==> src/rtl/pong_ball_ctrl.sv <==
// Ball motion and goal detection for pong: advances the ball once per frame_tick,
// bounces off walls and paddles, pulses player_Scored / cpu_Scored on a goal.
module pong_ball_ctrl #(
    parameter int H_RES        = 640,
    parameter int V_RES        = 480,
    parameter int BALL_SIZE    = 8,
    parameter int PADDLE_W     = 8,
    parameter int PADDLE_H     = 64,
    parameter int PLAYER_X     = 16,
    parameter int CPU_X        = 616,
    parameter int SPEED        = 2,
    parameter int SERVE_FRAMES = 60
) (
    input  logic       clk,
    input  logic       rst,
    input  logic       frame_tick,
    input  logic [9:0] player_y,
    input  logic [9:0] cpu_y,
    input  logic       player_Win,
    input  logic       cpu_Win,
    output logic [9:0] ball_x,
    output logic [9:0] ball_y,
    output logic       ball_visible,
    output logic       player_Scored,
    output logic       cpu_Scored
);

    localparam int CNT_W = $clog2(SERVE_FRAMES + 1);

    // 12-bit signed so that paddle_y + PADDLE_H and nx - SPEED never wrap.
    localparam logic signed [11:0] C_ZERO     = 12'(0);
    localparam logic signed [11:0] C_SPEED    = 12'(SPEED);
    localparam logic signed [11:0] C_BALL     = 12'(BALL_SIZE);
    localparam logic signed [11:0] C_PAD_H    = 12'(PADDLE_H);
    localparam logic signed [11:0] C_Y_MAX    = 12'(V_RES - BALL_SIZE);
    localparam logic signed [11:0] C_X_MAX    = 12'(H_RES - BALL_SIZE);
    localparam logic signed [11:0] C_PL_EDGE  = 12'(PLAYER_X + PADDLE_W);
    localparam logic signed [11:0] C_CPU_EDGE = 12'(CPU_X);

    localparam logic [9:0] X_CENTRE = 10'((H_RES - BALL_SIZE) / 2);
    localparam logic [9:0] Y_CENTRE = 10'((V_RES - BALL_SIZE) / 2);
    localparam logic [9:0] X_LEFT   = 10'(0);
    localparam logic [9:0] X_RIGHT  = 10'(H_RES - BALL_SIZE);
    localparam logic [9:0] Y_TOP    = 10'(0);
    localparam logic [9:0] Y_BOTTOM = 10'(V_RES - BALL_SIZE);
    localparam logic [9:0] X_PL_HIT = 10'(PLAYER_X + PADDLE_W);
    localparam logic [9:0] X_CPU_HIT = 10'(CPU_X - BALL_SIZE);

    localparam logic [CNT_W-1:0] CNT_LOAD = CNT_W'(SERVE_FRAMES);
    localparam logic [CNT_W-1:0] CNT_ONE  = CNT_W'(1);

    typedef enum logic [1:0] {S_SERVE, S_PLAY, S_GOAL, S_OVER} state_t;

    state_t           r_state;
    logic [9:0]       r_x;
    logic [9:0]       r_y;
    logic             r_dx_neg;
    logic             r_dy_neg;
    logic [CNT_W-1:0] r_cnt;
    logic             r_visible;
    logic             r_player_scored;
    logic             r_cpu_scored;

    logic signed [11:0] w_x, w_y, w_nx, w_ny, w_py, w_cy;
    logic               w_pl_overlap, w_cpu_overlap;
    logic               w_pl_hit, w_cpu_hit;
    logic               w_goal_left, w_goal_right;

    assign w_x  = signed'({2'b00, r_x});
    assign w_y  = signed'({2'b00, r_y});
    assign w_py = signed'({2'b00, player_y});
    assign w_cy = signed'({2'b00, cpu_y});
    assign w_nx = r_dx_neg ? w_x - C_SPEED : w_x + C_SPEED;
    assign w_ny = r_dy_neg ? w_y - C_SPEED : w_y + C_SPEED;

    // Overlap uses the current y, not the stepped one.
    assign w_pl_overlap  = (w_y + C_BALL > w_py) && (w_y < w_py + C_PAD_H);
    assign w_cpu_overlap = (w_y + C_BALL > w_cy) && (w_y < w_cy + C_PAD_H);

    assign w_pl_hit  = r_dx_neg && (w_x >= C_PL_EDGE) && (w_nx <= C_PL_EDGE) && w_pl_overlap;
    assign w_cpu_hit = !r_dx_neg && (w_x + C_BALL <= C_CPU_EDGE) &&
                       (w_nx + C_BALL >= C_CPU_EDGE) && w_cpu_overlap;

    assign w_goal_left  = !w_pl_hit && !w_cpu_hit && (w_nx <= C_ZERO);
    assign w_goal_right = !w_pl_hit && !w_cpu_hit && (w_nx >= C_X_MAX);

    // NOTE: every register here is state, so all assignments are non-blocking;
    // reading r_* anywhere in this block sees the pre-edge value.
    always_ff @(posedge clk) begin
        if (rst) begin
            r_state         <= S_SERVE;
            r_x             <= X_CENTRE;
            r_y             <= Y_CENTRE;
            r_dx_neg        <= 1'b0;
            r_dy_neg        <= 1'b0;
            r_cnt           <= CNT_LOAD;
            r_visible       <= 1'b1;
            r_player_scored <= 1'b0;
            r_cpu_scored    <= 1'b0;
        end else begin
            r_player_scored <= 1'b0;
            r_cpu_scored    <= 1'b0;
            if (frame_tick) begin
                case (r_state)
                    S_SERVE: begin
                        r_cnt <= r_cnt - CNT_ONE;
                        if (r_cnt == CNT_ONE) r_state <= S_PLAY;
                    end
                    S_PLAY: begin
                        if (w_goal_left || w_goal_right) begin
                            // y is frozen; dx is preloaded toward the conceding side for the serve.
                            r_x             <= w_goal_left ? X_LEFT : X_RIGHT;
                            r_dx_neg        <= w_goal_left;
                            r_cpu_scored    <= w_goal_left;
                            r_player_scored <= w_goal_right;
                            r_state         <= S_GOAL;
                        end else begin
                            if (w_pl_hit) begin
                                r_x      <= X_PL_HIT;
                                r_dx_neg <= 1'b0;
                            end else if (w_cpu_hit) begin
                                r_x      <= X_CPU_HIT;
                                r_dx_neg <= 1'b1;
                            end else begin
                                r_x <= w_nx[9:0];
                            end
                            if (w_ny <= C_ZERO) begin
                                r_y      <= Y_TOP;
                                r_dy_neg <= 1'b0;
                            end else if (w_ny >= C_Y_MAX) begin
                                r_y      <= Y_BOTTOM;
                                r_dy_neg <= 1'b1;
                            end else begin
                                r_y <= w_ny[9:0];
                            end
                        end
                    end
                    S_GOAL: begin
                        if (player_Win || cpu_Win) begin
                            r_state   <= S_OVER;
                            r_visible <= 1'b0;
                        end else begin
                            r_state  <= S_SERVE;
                            r_x      <= X_CENTRE;
                            r_y      <= Y_CENTRE;
                            r_dy_neg <= 1'b0;
                            r_cnt    <= CNT_LOAD;
                        end
                    end
                    S_OVER: begin
                        r_state <= S_OVER;
                    end
                endcase
            end
        end
    end

    assign ball_x        = r_x;
    assign ball_y        = r_y;
    assign ball_visible  = r_visible;
    assign player_Scored = r_player_scored;
    assign cpu_Scored    = r_cpu_scored;

endmodule
==> config.mk <==
export PLATFORM = asap7
export DESIGN_NAME = pong_ball_ctrl
export DESIGN_NICKNAME = d
export VERILOG_FILES = /design/src/rtl/pong_ball_ctrl.sv
export SDC_FILE = /design/constraint.sdc
export NUM_CORES = 1
export LEC_CHECK = 0
export BUFFER_PORTS_ARGS = -buffer_cell BUFx2_ASAP7_75t_R
export CELL_PAD_IN_SITES_DETAIL_PLACEMENT = 1
export CELL_PAD_IN_SITES_GLOBAL_PLACEMENT = 2
export CORE_MARGIN = 0.5
export CORE_UTILIZATION = 34
export CORNER = TC
export DETAILED_ROUTE_END_ITERATION = 8
export MAX_ROUTING_LAYER = M5
export PLACE_DENSITY_LB_ADDON = 0.05
export RECOVER_POWER = 100
export SYNTH_ARGS = -nofsm -noshare
export SYNTH_HDL_FRONTEND = slang
export SYNTH_SLANG_ARGS = --single-unit
export TNS_END_PERCENT = 10
==> constraint.sdc <==
# times in ps, capacitances in fF
create_clock -name clk -period 356 [get_ports clk]
set_input_delay 35.6 -clock clk [delete_from_list [all_inputs] [get_ports clk]]
set_output_delay 35.6 -clock clk [all_outputs]
set_load 2 [all_outputs]
==> results by group, run 1 <==
Synth
  – Post-synthesis cell type count: 42
  – Avg Cell Area, Syn: 0.114 sq um
  – Post-synth top area cell: DFFHQNx1
  – Most frequent cell after synthesis: INVx1
  – Sequential fraction of the synthesis area: 16.4%
  – FF+latch count, synth: 30
  – Area contributors post-synth: DFFHQNx1, XNOR2x2, AO21x1
  – Post-synth top flop: DFFHQNx1
  – Mapped cell area: 53.4 sq um
  – Async SR Flop Fraction: 0%
  – Post-synth top area share: 16.4%
  – Yosys warns: 1
  – Synth top cells by count: INVx1, BUFx2, XNOR2x2
  – Post-Syn Instances: 470

Timing
  – RSZ-0062 raised after global routing: true
  – Final Hold Vio Count: 0
  – Final worst slack: -33.2 ps
  – Worst slew pin tran: 71.5 ps
  – Setup violators final: 17
  – Setup Skew: 3.08 ps
  – Max-slew violations: 0
  – Worst slew margin: 77.7%
  – Final period utilization: 109%
  – Fmax: 2570 MHz
  – Fin crit period: 389 ps

Clock network
  – H-tree depth: 2
  – Worst-Skew Late Latency: ~54 ps
  – Num Clock Sinks: 30
  – Max clock buf depth: 2
  – Clock transition at path regs: slightly below 20 ps
  – Root buf cell: BUFx4
  – Number of hold buffers added after cts: 0
  – CTS tree: done
  – Total CTS buffers: 5

Cells and area
  – Non-Filler Cell Area, Final: 66.6 sq um
  – Layout cell share with drive strength beyond 1: between 50% and 60%
  – Layout Area Growth over Synthesis: 24.6%
  – Ant diodes: 0
  – # fillers: 1066
  – Final #Nets: 608

Placed design
  – Pre-CTS setup slack: -47.8 ps
  – DP Wirelength: 1150 um
  – RePlAce Congestion: 0.603
  – I/O Buffers: 44
  – Cell Area, Placed: 65.1 sq um

Routing
  – Drt first pass iters: 4
  – Drt initial violations: ~100
  – Drt wl/cell: 2.11 um
  – Routed wire length: 1420 um
  – DR vias: 4693
  – DRC violations left: 0
  – Via-per-instance ratio: 6.95
  – DRT antenna net count: 0

Critical path
  – R2r worst-path depth: 11
  – Worst r2r dst: ball_y[4]
  – Crit path kind: flop to flop
  – CP Max Fanout: 8
  – Worst endpoint required time: 399 ps
  – Worst reg2reg startpoint: ball_x[3]
  – Launching element type of the critical path: flop
  – Arrival time at the worst endpoint: 432 ps
  – CP Capture Type: flop
  – Internal reg-to-reg setup slack: -33 ps

Global routing
  – Grt total ovfl: 0
  – Largest net degree at the start of global routing: 17
  – First-pass GRT wire length: 2250 um
  – GRT Util Overall: 12.5%
  – Vias in the first global route: between 4000 and 5000

Status
  – Failing checks: setup timing
  – Run status: finished, violations left

Power and ir drop
  – Max VDD drop: around 0.0015 V
  – Power density cells: approximately 3500 nW/um^2
  – Pleak: ~79 nW

Min path
  – Hold Startpoint: player_Win
  – HP Class: input port to flop
  – Worst Hold Endpoint: ball_visible
  – Hold Crit Depth: 3

Floorplan
  – Row cnt: 46
  – Die footprint: 183 sq um
  – # IOs: 48
  – Die Y: between 10 and 15 um
  – Die width: 13.5 um
  – Initial Util: 34.5%
  – Core area: 155 sq um

Run
  – Max Cap Violations: 0
-- placed cells by master (no fill, tap or decap), drive strengths merged, types with 2 or more instances in the layout --
master and instances:
AND2 28, AND3 30, AND4 11, AND5 5
AO21 35, AO221 5, AO32 7, AOI21 14
AOI211 2, BUF 148, DFFHQN 30, INV 41
MAJ 8, NAND2 19, NAND3 3, NOR2 18
NOR3 3, OA21 25, OA211 14, OA22 4
OAI21 15, OAI22 3, OR2 16, OR3 26
OR4 19, OR5 5, TIELO 3, XNOR2 32
XOR2 7
-- sequential cells by signal, indices dropped and copies added, names as in the netlist --
name	count
r_cnt	6
cpu_Scored	1
ball_x	9
ball_visible	1
r_dx_neg	1
r_dy_neg	1
player_Scored	1
ball_y	8
r_state	2
-- through the flow --
step                hold slack, ps  setup TNS, ps  util (%)  cells  total power, mW
finish                        11.6           -335      43.0    675            0.230
global route                  10.2           -526      43.0    675            0.236
CTS                           11.1           -281      43.1    675            0.231
detailed placement            65.3           -504      42.0    664            0.150
global placement              65.8           -398      42.0    664            0.150
floorplan                     45.8           -255         -    472            0.140
-- how the worst max path moves through the flow --
stage          cells past startpoint   endpoint       from  slack [ps]
3_5_place_dp                      10  ball_y[6]  ball_x[3]         -48
2_1_floorplan                     12  ball_y[3]  ball_x[4]         -33
5_1_grt                           11  ball_y[4]  ball_x[3]         -45
3_3_place_gp                      10  ball_y[7]  ball_x[4]         -40
6_report                          11  ball_y[4]  ball_x[3]         -33
4_1_cts                           11  ball_y[4]  ball_x[3]         -31
-- routing by layer --
metal	wire, um	global-route usage, %
M7	0	-
M6	0	-
M5	30	1.59
M4	55	1.19
M3	682	19.4
M2	654	24.3
-- repair_timing --
action / CTS / global route
setup endpoints to repair: 17 / 18
setup buffers: 2 / 0
gates resized for setup: 10 / 1
cloned: 2 / 0
pin swaps: 19 / 0
-- cell type report --
| class | instances | area [sq um] | share of cell area [%] |
|---|---|---|---|
| Inverter | 41 | 1.79 | 2.69 |
| Tie cell | 3 | 0.131 | 0.197 |
| Multi-Input combinational cell | 361 | 40.2 | 60.4 |
| Sequential cell | 30 | 8.75 | 13.1 |
| Clock buffer | 7 | 0.919 | 1.38 |
| Tap cell | 92 | 2.68 | 4.03 |
| Timing Repair Buffer | 141 | 12.1 | 18.2 |
-- where the power goes --
| group | leakage, nW | internal, mW | switching (mW) |
|---|---|---|---|
| Combinational | 71.3 | 0.0233 | 0.0191 |
| Sequential | 6.48 | 0.102 | 0.00176 |
| Clock | 1.21 | 0.0488 | 0.0350 |
-- kinds of logic after synthesis --
kind of cell	after synthesis	share of synthesized area, %
xor gates and xnor gates	39	11.7
AOI/OAI and AO/OA	130	27.7
buffers and inverters	79	9.14
DFF	30	16.4
other	1	0.0819
adders and majority gates	8	1.96
and+or+nand+nor	183	33.0
-- worst max-delay path, cell delays in order, from the launching register on --
cell and delay (ps):
DFFHQNx1 64, BUFx6f 27, OR4x1 45, OR4x1 43
AO21x1 26, AO21x2 28, AO31x2 27, NAND3x2 29
AOI21x1 24, BUFx3 28, OAI21x1 7, OA211x2 27
Note: power is estimated with default switching activity, not from simulation.
==> run 2: changes to the inputs <==
Settings changed: BUFFER_PORTS_ARGS -buffer_cell BUFx2_ASAP7_75t_R to not set, CORE_UTILIZATION 34 to 37, DONT_BUFFER_PORTS set to 1.
==> run 2 against run 1 <==
Compared with the run above: the flow finishes with violations (hold timing, setup timing); non-clock buffer count fell by 32; sequential power about the same; clock skew rose by 1.7 ps; largest cell class unchanged; fmax is 2.0% higher; combinational power decreased by 27%; critical path type unchanged; sequential share of layout area is 0.52 points higher; clock power shrank 16%.
==> results by group, run 2 (same netlist as run 1, synthesis figures left out) <==
Floorplan
  – # IOs: 48 (unchanged)
  – Die footprint: 169 sq um (was 183 sq um)
  – Row cnt: 44 (was 46)
  – Die Y: 13.0 um (was 13.5 um)
  – Core area: 142 sq um (was 155 sq um)
  – Initial Util: 37.7% (was 34.5%)
  – Die width: 13.0 um (was 13.5 um)

Cells and area
  – Final #Nets: 576 (was 608)
  – Commonest non-fill, non-tap cell in the layout: BUFx3 (unchanged)
  – Layout cell share with drive strength beyond 1: 49.3% (was 51.6%)
  – Non-Filler Cell Area, Final: 64.1 sq um (was 66.6 sq um)
  – Most frequent cells in the layout: BUFx3, INVx1, XNOR2x2 (was BUFx3, BUFx2, INVx1)
  – Layout Area Growth over Synthesis: 20.0% (was 24.6%)
  – Ant diodes: 0 (unchanged)
  – Max reg flops: 9 (unchanged)

Clock network
  – Max clock buf depth: 2 (unchanged)
  – H-tree depth: 2 (unchanged)
  – Number of hold buffers added after cts: 7 (was 0)
  – Root buf cell: BUFx4 (unchanged)
  – Total CTS buffers: 5 (unchanged)
  – CTS tree: done (unchanged)
  – Worst-Skew Late Latency: 56 ps (was 54 ps)
  – Clock transition at path regs: 23 ps (was 20 ps)
  – Num Clock Sinks: 30 (unchanged)

Routing
  – Drt first pass iters: 4 (unchanged)
  – DRC violations left: 0 (unchanged)
  – Drt initial violations: 56 (was 101)
  – Drt wl/cell: 2.12 um (was 2.11 um)
  – DRT antenna net count: 0 (unchanged)
  – Routed wire length: 1360 um (was 1420 um)
  – Via-per-instance ratio: 7.10 (was 6.95)
  – DR vias: 4541 (was 4693)

Critical path
  – CP Capture Type: flop (unchanged)
  – Launching element type of the critical path: flop (unchanged)
  – Worst reg2reg startpoint: ball_x[3] (unchanged)
  – CP Max Fanout: 6 (was 8)
  – Crit path buf inv count: 2 (unchanged)
  – Worst r2r dst: ball_y[1] (was ball_y[4])
  – Worst endpoint required time: 400 ps (was 399 ps)
  – Internal reg-to-reg setup slack: -26 ps (was -33 ps)
  – Cell family with most CP delay: compound AO/OA/AOI/OAI gates (unchanged)
  – R2r worst-path depth: 11 (unchanged)
  – CP startpoint: ball_x[3] (unchanged)
  – Arrival time at the worst endpoint: 425 ps (was 432 ps)
  – Critical Path Sink: ball_y[1] (was ball_y[4])
  – Crit path kind: flop to flop (unchanged)
  – Crit path depth: 11 (unchanged)
  – Crit path largest cell delay: 61 ps (was 64 ps)
  – CP Cell Sequence: BUFx6f, OR4x1, BUFx3, NOR3x1, AO32x1, AO21x2, AO31x2, NAND3x2, AO21x2, OR4x1, AOI21x1 (was BUFx6f, OR4x1, OR4x1, AO21x1, AO21x2, AO31x2, NAND3x2, AOI21x1, BUFx3, OAI21x1, OA211x2)
  – Slowest CP cell: DFFHQNx1 (unchanged)

Timing
  – Setup violators final: 18 (was 17)
  – Worst hold slack: -26.6 ps (was 11.6 ps)
  – Fin crit period: 382 ps (was 389 ps)
  – RSZ-0062 raised after global routing: true (unchanged)
  – Worst slew pin tran: 104 ps (was 71.5 ps)
  – Final worst slack: -25.6 ps (was -33.2 ps)
  – Final Hold Vio Count: 9 (was 0)
  – Setup Skew: 4.82 ps (was 3.08 ps)
  – Worst slew margin: 67.5% (was 77.7%)
  – Final period utilization: 107% (was 109%)
  – Max-slew violations: 0 (unchanged)
  – Fmax: 2620 MHz (was 2570 MHz)

Run
  – Max Cap Violations: 0 (unchanged)

Placed design
  – Cell Area, Placed: 61.8 sq um (was 65.1 sq um)
  – RePlAce Congestion: 0.597 (was 0.603)
  – DP Wirelength: 1100 um (was 1150 um)
  – I/O Buffers: 0 (was 44)

Power and ir drop
  – Power density cells: 3190 nW/um^2 (was 3460 nW/um^2)
  – Total power: 0.205 mW (was 0.230 mW)
  – Max VDD drop: 0.00118 V (was 0.00149 V)
  – Pleak: 77.1 nW (was 79.0 nW)

Status
  – Run status: finished, violations left (unchanged)
  – Failing checks: hold timing, setup timing (was setup timing)

Min path
  – HP Class: input port to flop (unchanged)

Global routing
  – Grt total ovfl: 0 (unchanged)
  – Largest net degree at the start of global routing: 17 (unchanged)
  – Vias in the first global route: 4380 (was 4507)
  – GRT Util Overall: 13.0% (was 12.5%)
  – First-pass GRT wire length: 2160 um (was 2250 um)
run 2: repair_timing:
action	in CTS	in global routing
setup endpoints to repair	18	19
gates resized for setup	11	1
setup buffers	7	0
pin swaps	26	7
hold endpoints to repair	13	9
cloned	2	0
run 2: how the worst min path moves through the flow:
stage | start | to | slack, ps | cells after the start
floorplan | rst | ball_x[1] | 46 | 2
global placement | rst | ball_x[7] | 32 | 1
detailed placement | rst | ball_x[7] | 32 | 1
CTS | rst | ball_x[7] | -29 | 1
global route | rst | ball_y[1] | -28 | 1
finish | rst | ball_y[1] | -27 | 1
run 2: worst reg2reg max path: stages, from the launching register on:
cell and delay [ps]:
DFFHQNx1 61, BUFx6f 26, OR4x1 43, BUFx3 23
NOR3x1 17, AO32x1 33, AO21x2 23, AO31x2 30
NAND3x2 19, AO21x2 40, OR4x1 42, AOI21x1 16
run 2: layout make-up:
class	instances	area, sq um
Tie cell	3	0.131
Timing Repair Buffer	109	9.99
Clock buffer	6	0.627
Clock inverter	2	0.146
Multi-Input combinational cell	361	40.1
Inverter	41	1.82
Sequential cell	30	8.76
Fill cell	993	77.7
Tap cell	88	2.57
run 2: per-stage QoR:
stage / setup TNS, ps / utilization, % / setup WS, ps / std cells
detailed placement: -460 / 43.6 / -38.8 / 616
global placement: -393 / 43.6 / -33.1 / 616
finish: -335 / 45.2 / -25.6 / 640
global route: -544 / 45.2 / -36.5 / 640
floorplan: -255 / - / -32.6 / 472
CTS: -316 / 45.4 / -24.3 / 640
run 2: layer usage:
metal | global-route usage, % | wire length [um]
M2 | 22.0 | 545
M3 | 22.5 | 721
M4 | 1.85 | 71
M5 | 1.54 | 19
M6 | - | 0
M7 | - | 0
run 2: report_power, final:
group	switching (mW)	internal, mW	total [mW]
Combinational	0.0113	0.0195	0.0309
Clock	0.0376	0.0327	0.0703
Sequential	0.00176	0.102	0.104
==> run 3: changes to the inputs <==
Settings changed: SETUP_SLACK_MARGIN set to 40.0.
==> run 3 against run 2 <==
Compared with the run above: the flow still finishes with violations (hold timing, setup timing); worst hold slack hardly changed; global-route usage hardly changed; clock skew hardly changed; worst setup slack worse by 0.15 ps; cell count is 0.16% lower; count of clock-buffer cells in the layout stayed put; design area hardly changed; sequential power hardly changed; register-to-register slack hardly changed; non-clock buffer count is 1 lower; wire length hardly changed; core utilization hardly changed; largest power group unchanged.
==> results by group, run 3 (same netlist as run 1, synthesis figures left out) <==
Floorplan
  – Core area: 142 sq um (unchanged)
  – Die footprint: 169 sq um (unchanged)
  – Die width: 13.0 um (unchanged)
  – Row cnt: 44 (unchanged)
  – # IOs: 48 (unchanged)
  – Initial Util: 37.7% (unchanged)
  – Die Y: 13.0 um (unchanged)

Routing
  – Drt wl/cell: 2.12 um (about the same)
  – Drt first pass iters: 3 (was 4)
  – Routed wire length: 1360 um (about the same)
  – Drt initial violations: 98 (was 56)
  – DRT antenna net count: 0 (unchanged)
  – DRC violations left: 0 (unchanged)
  – DR vias: 4590 (was 4541)
  – Via-per-instance ratio: 7.18 (was 7.10)

Critical path
  – CP Capture Type: flop (unchanged)
  – Crit path kind: flop to flop (unchanged)
  – CP Max Fanout: 5 (was 6)
  – CP Cell Sequence: BUFx6f, OR4x1, BUFx3, NOR3x1, AO32x1, AO21x2, AO31x2, NAND3x2, BUFx6f, OR4x1, AO21x1, AOI21x1 (was BUFx6f, OR4x1, BUFx3, NOR3x1, AO32x1, AO21x2, AO31x2, NAND3x2, AO21x2, OR4x1, AOI21x1)
  – Worst reg2reg startpoint: ball_x[3] (unchanged)
  – CP startpoint: ball_x[3] (unchanged)
  – Cell family with most CP delay: compound AO/OA/AOI/OAI gates (unchanged)
  – Crit path largest cell delay: 61 ps (about the same)
  – Slowest CP cell: DFFHQNx1 (unchanged)
  – Crit path buf inv count: 3 (was 2)
  – Launching element type of the critical path: flop (unchanged)
  – Worst endpoint required time: 398 ps (was 400 ps)
  – Arrival time at the worst endpoint: 424 ps (was 425 ps)

Run
  – Max Cap Violations: 0 (unchanged)

Cells and area
  – Final Non-Filler Cells: 639 (was 640)
  – Final #Nets: 575 (was 576)
  – Layout cell share with drive strength beyond 1: 49.2% (was 49.3%)
  – Layout Area Growth over Synthesis: 19.9% (was 20.0%)
  – Max reg flops: 9 (unchanged)
  – Ant diodes: 0 (unchanged)
  – Commonest non-fill, non-tap cell in the layout: BUFx3 (unchanged)
  – Most frequent cells in the layout: BUFx3, INVx1, XNOR2x2 (unchanged)

Timing
  – Setup Total Neg Slack: -342 ps (was -335 ps)
  – Final Hold Vio Count: 10 (was 9)
  – Worst hold slack: -26.6 ps (about the same)
  – Max-slew violations: 0 (unchanged)
  – RSZ-0062 raised after global routing: true (unchanged)
  – Setup Skew: 4.81 ps (was 4.82 ps)
  – Final period utilization: 107% (about the same)
  – Worst slew margin: 67.6% (was 67.5%)
  – Fin crit period: 382 ps (about the same)
  – Fmax: 2620 MHz (about the same)
  – Worst slew pin tran: 104 ps (about the same)
  – Setup violators final: 18 (unchanged)
  – Final worst slack: -25.7 ps (was -25.6 ps)

Power and ir drop
  – Total power: 0.205 mW (about the same)
  – Power density cells: 3190 nW/um^2 (about the same)
  – Int Pwr: 0.154 mW (about the same)
  – Combinational fraction of design power: 15.1% (about the same)
  – Switching share of power: 24.7% (was 24.8%)
  – Sequential Power Share: 50.6% (about the same)
  – Pleak: 77.1 nW (about the same)
  – Power share of the clock group: 34.3% (about the same)
  – P_sw: 0.0505 mW (was 0.0507 mW)
  – Max VDD drop: 0.00117 V (was 0.00118 V)

Clock network
  – Max clock buf depth: 2 (unchanged)
  – Number of hold buffers added after cts: 5 (was 7)
  – Clock transition at path regs: 23 ps (about the same)
  – Total CTS buffers: 5 (unchanged)
  – CTS tree: done (unchanged)
  – Root buf cell: BUFx4 (unchanged)
  – Worst-Skew Late Latency: 56 ps (about the same)
  – H-tree depth: 2 (unchanged)
  – Num Clock Sinks: 30 (unchanged)

Global routing
  – Vias in the first global route: 4356 (was 4380)
  – GRT Util Overall: 13.0% (about the same)
  – First-pass GRT wire length: 2150 um (was 2160 um)
  – Grt total ovfl: 0 (unchanged)
  – Largest net degree at the start of global routing: 17 (unchanged)

Status
  – Run status: finished, violations left (unchanged)
  – Failing checks: hold timing, setup timing (unchanged)

Placed design
  – Pre-CTS setup slack: -38.8 ps (unchanged)
  – DP Wirelength: 1100 um (unchanged)
  – DP Cell Count: 616 (unchanged)
  – I/O Buffers: 0 (unchanged)
  – RePlAce Congestion: 0.597 (unchanged)

Min path
  – Hold Startpoint: rst (unchanged)
  – HP Class: input port to flop (unchanged)
run 3: area by class of cell:
| class | instances | area (sq um) |
|---|---|---|
| clock buffers | 6 | 0.627 |
| inverters | 41 | 1.82 |
| repair buffers | 108 | 9.93 |
| flip-flops and latches | 30 | 8.76 |
| well taps | 88 | 2.57 |
| fillers | 990 | 77.7 |
| tie cells | 3 | 0.131 |
| multi-input cells | 361 | 40.1 |
| clock inverters | 2 | 0.146 |
run 3: power groups by stage:
stage	clock network, mW	logic (mW)	registers [mW]
6_report	0.0701	0.0309	0.104
4_1_cts	0.0716	0.0310	0.104
5_1_grt	0.0743	0.0322	0.104
2_1_floorplan	0	0.0329	0.107
3_3_place_gp	0	0.0304	0.108
3_5_place_dp	0	0.0306	0.108
run 3: metrics by stage:
step | hold slack (ps) | util, % | area [sq um]
after floorplan | 45.8 | - | 53.6
after global placement | 32.5 | 43.6 | 61.8
after detailed placement | 32.1 | 43.6 | 61.8
after CTS | -29.1 | 45.3 | 64.2
after global routing | -28.4 | 45.2 | 64.1
final | -26.6 | 45.2 | 64.1
run 3: path summary, 6_finish.rpt:
kind	slack [ps]	end	cells past startpoint
worst min-delay path	-27	ball_y[1]	1
worst min register to register	79	r_cnt[1]	2
worst max-delay path	-26	ball_x[7]	12
worst max register to register	-26	ball_x[7]	12
run 3: routing by layer:
| layer | up-vias | routed length, um | global-route usage [%] |
|---|---|---|---|
| M3 | 177 | 721 | 22.4 |
| M6 | 0 | 0 | - |
| M4 | 23 | 79 | 1.85 |
| M1 | 1838 | - | - |
| M2 | 2552 | 537 | 22.0 |
| M5 | 0 | 19 | 1.54 |
| M7 | - | 0 | - |
run 3: what timing repair did:
action	CTS	global route
endpoints found under the hold margin	13	10
setup buffers	7	1
gates resized for setup	12	0
setup endpoints to repair	20	21
gates cloned	2	0
pin swaps	27	8
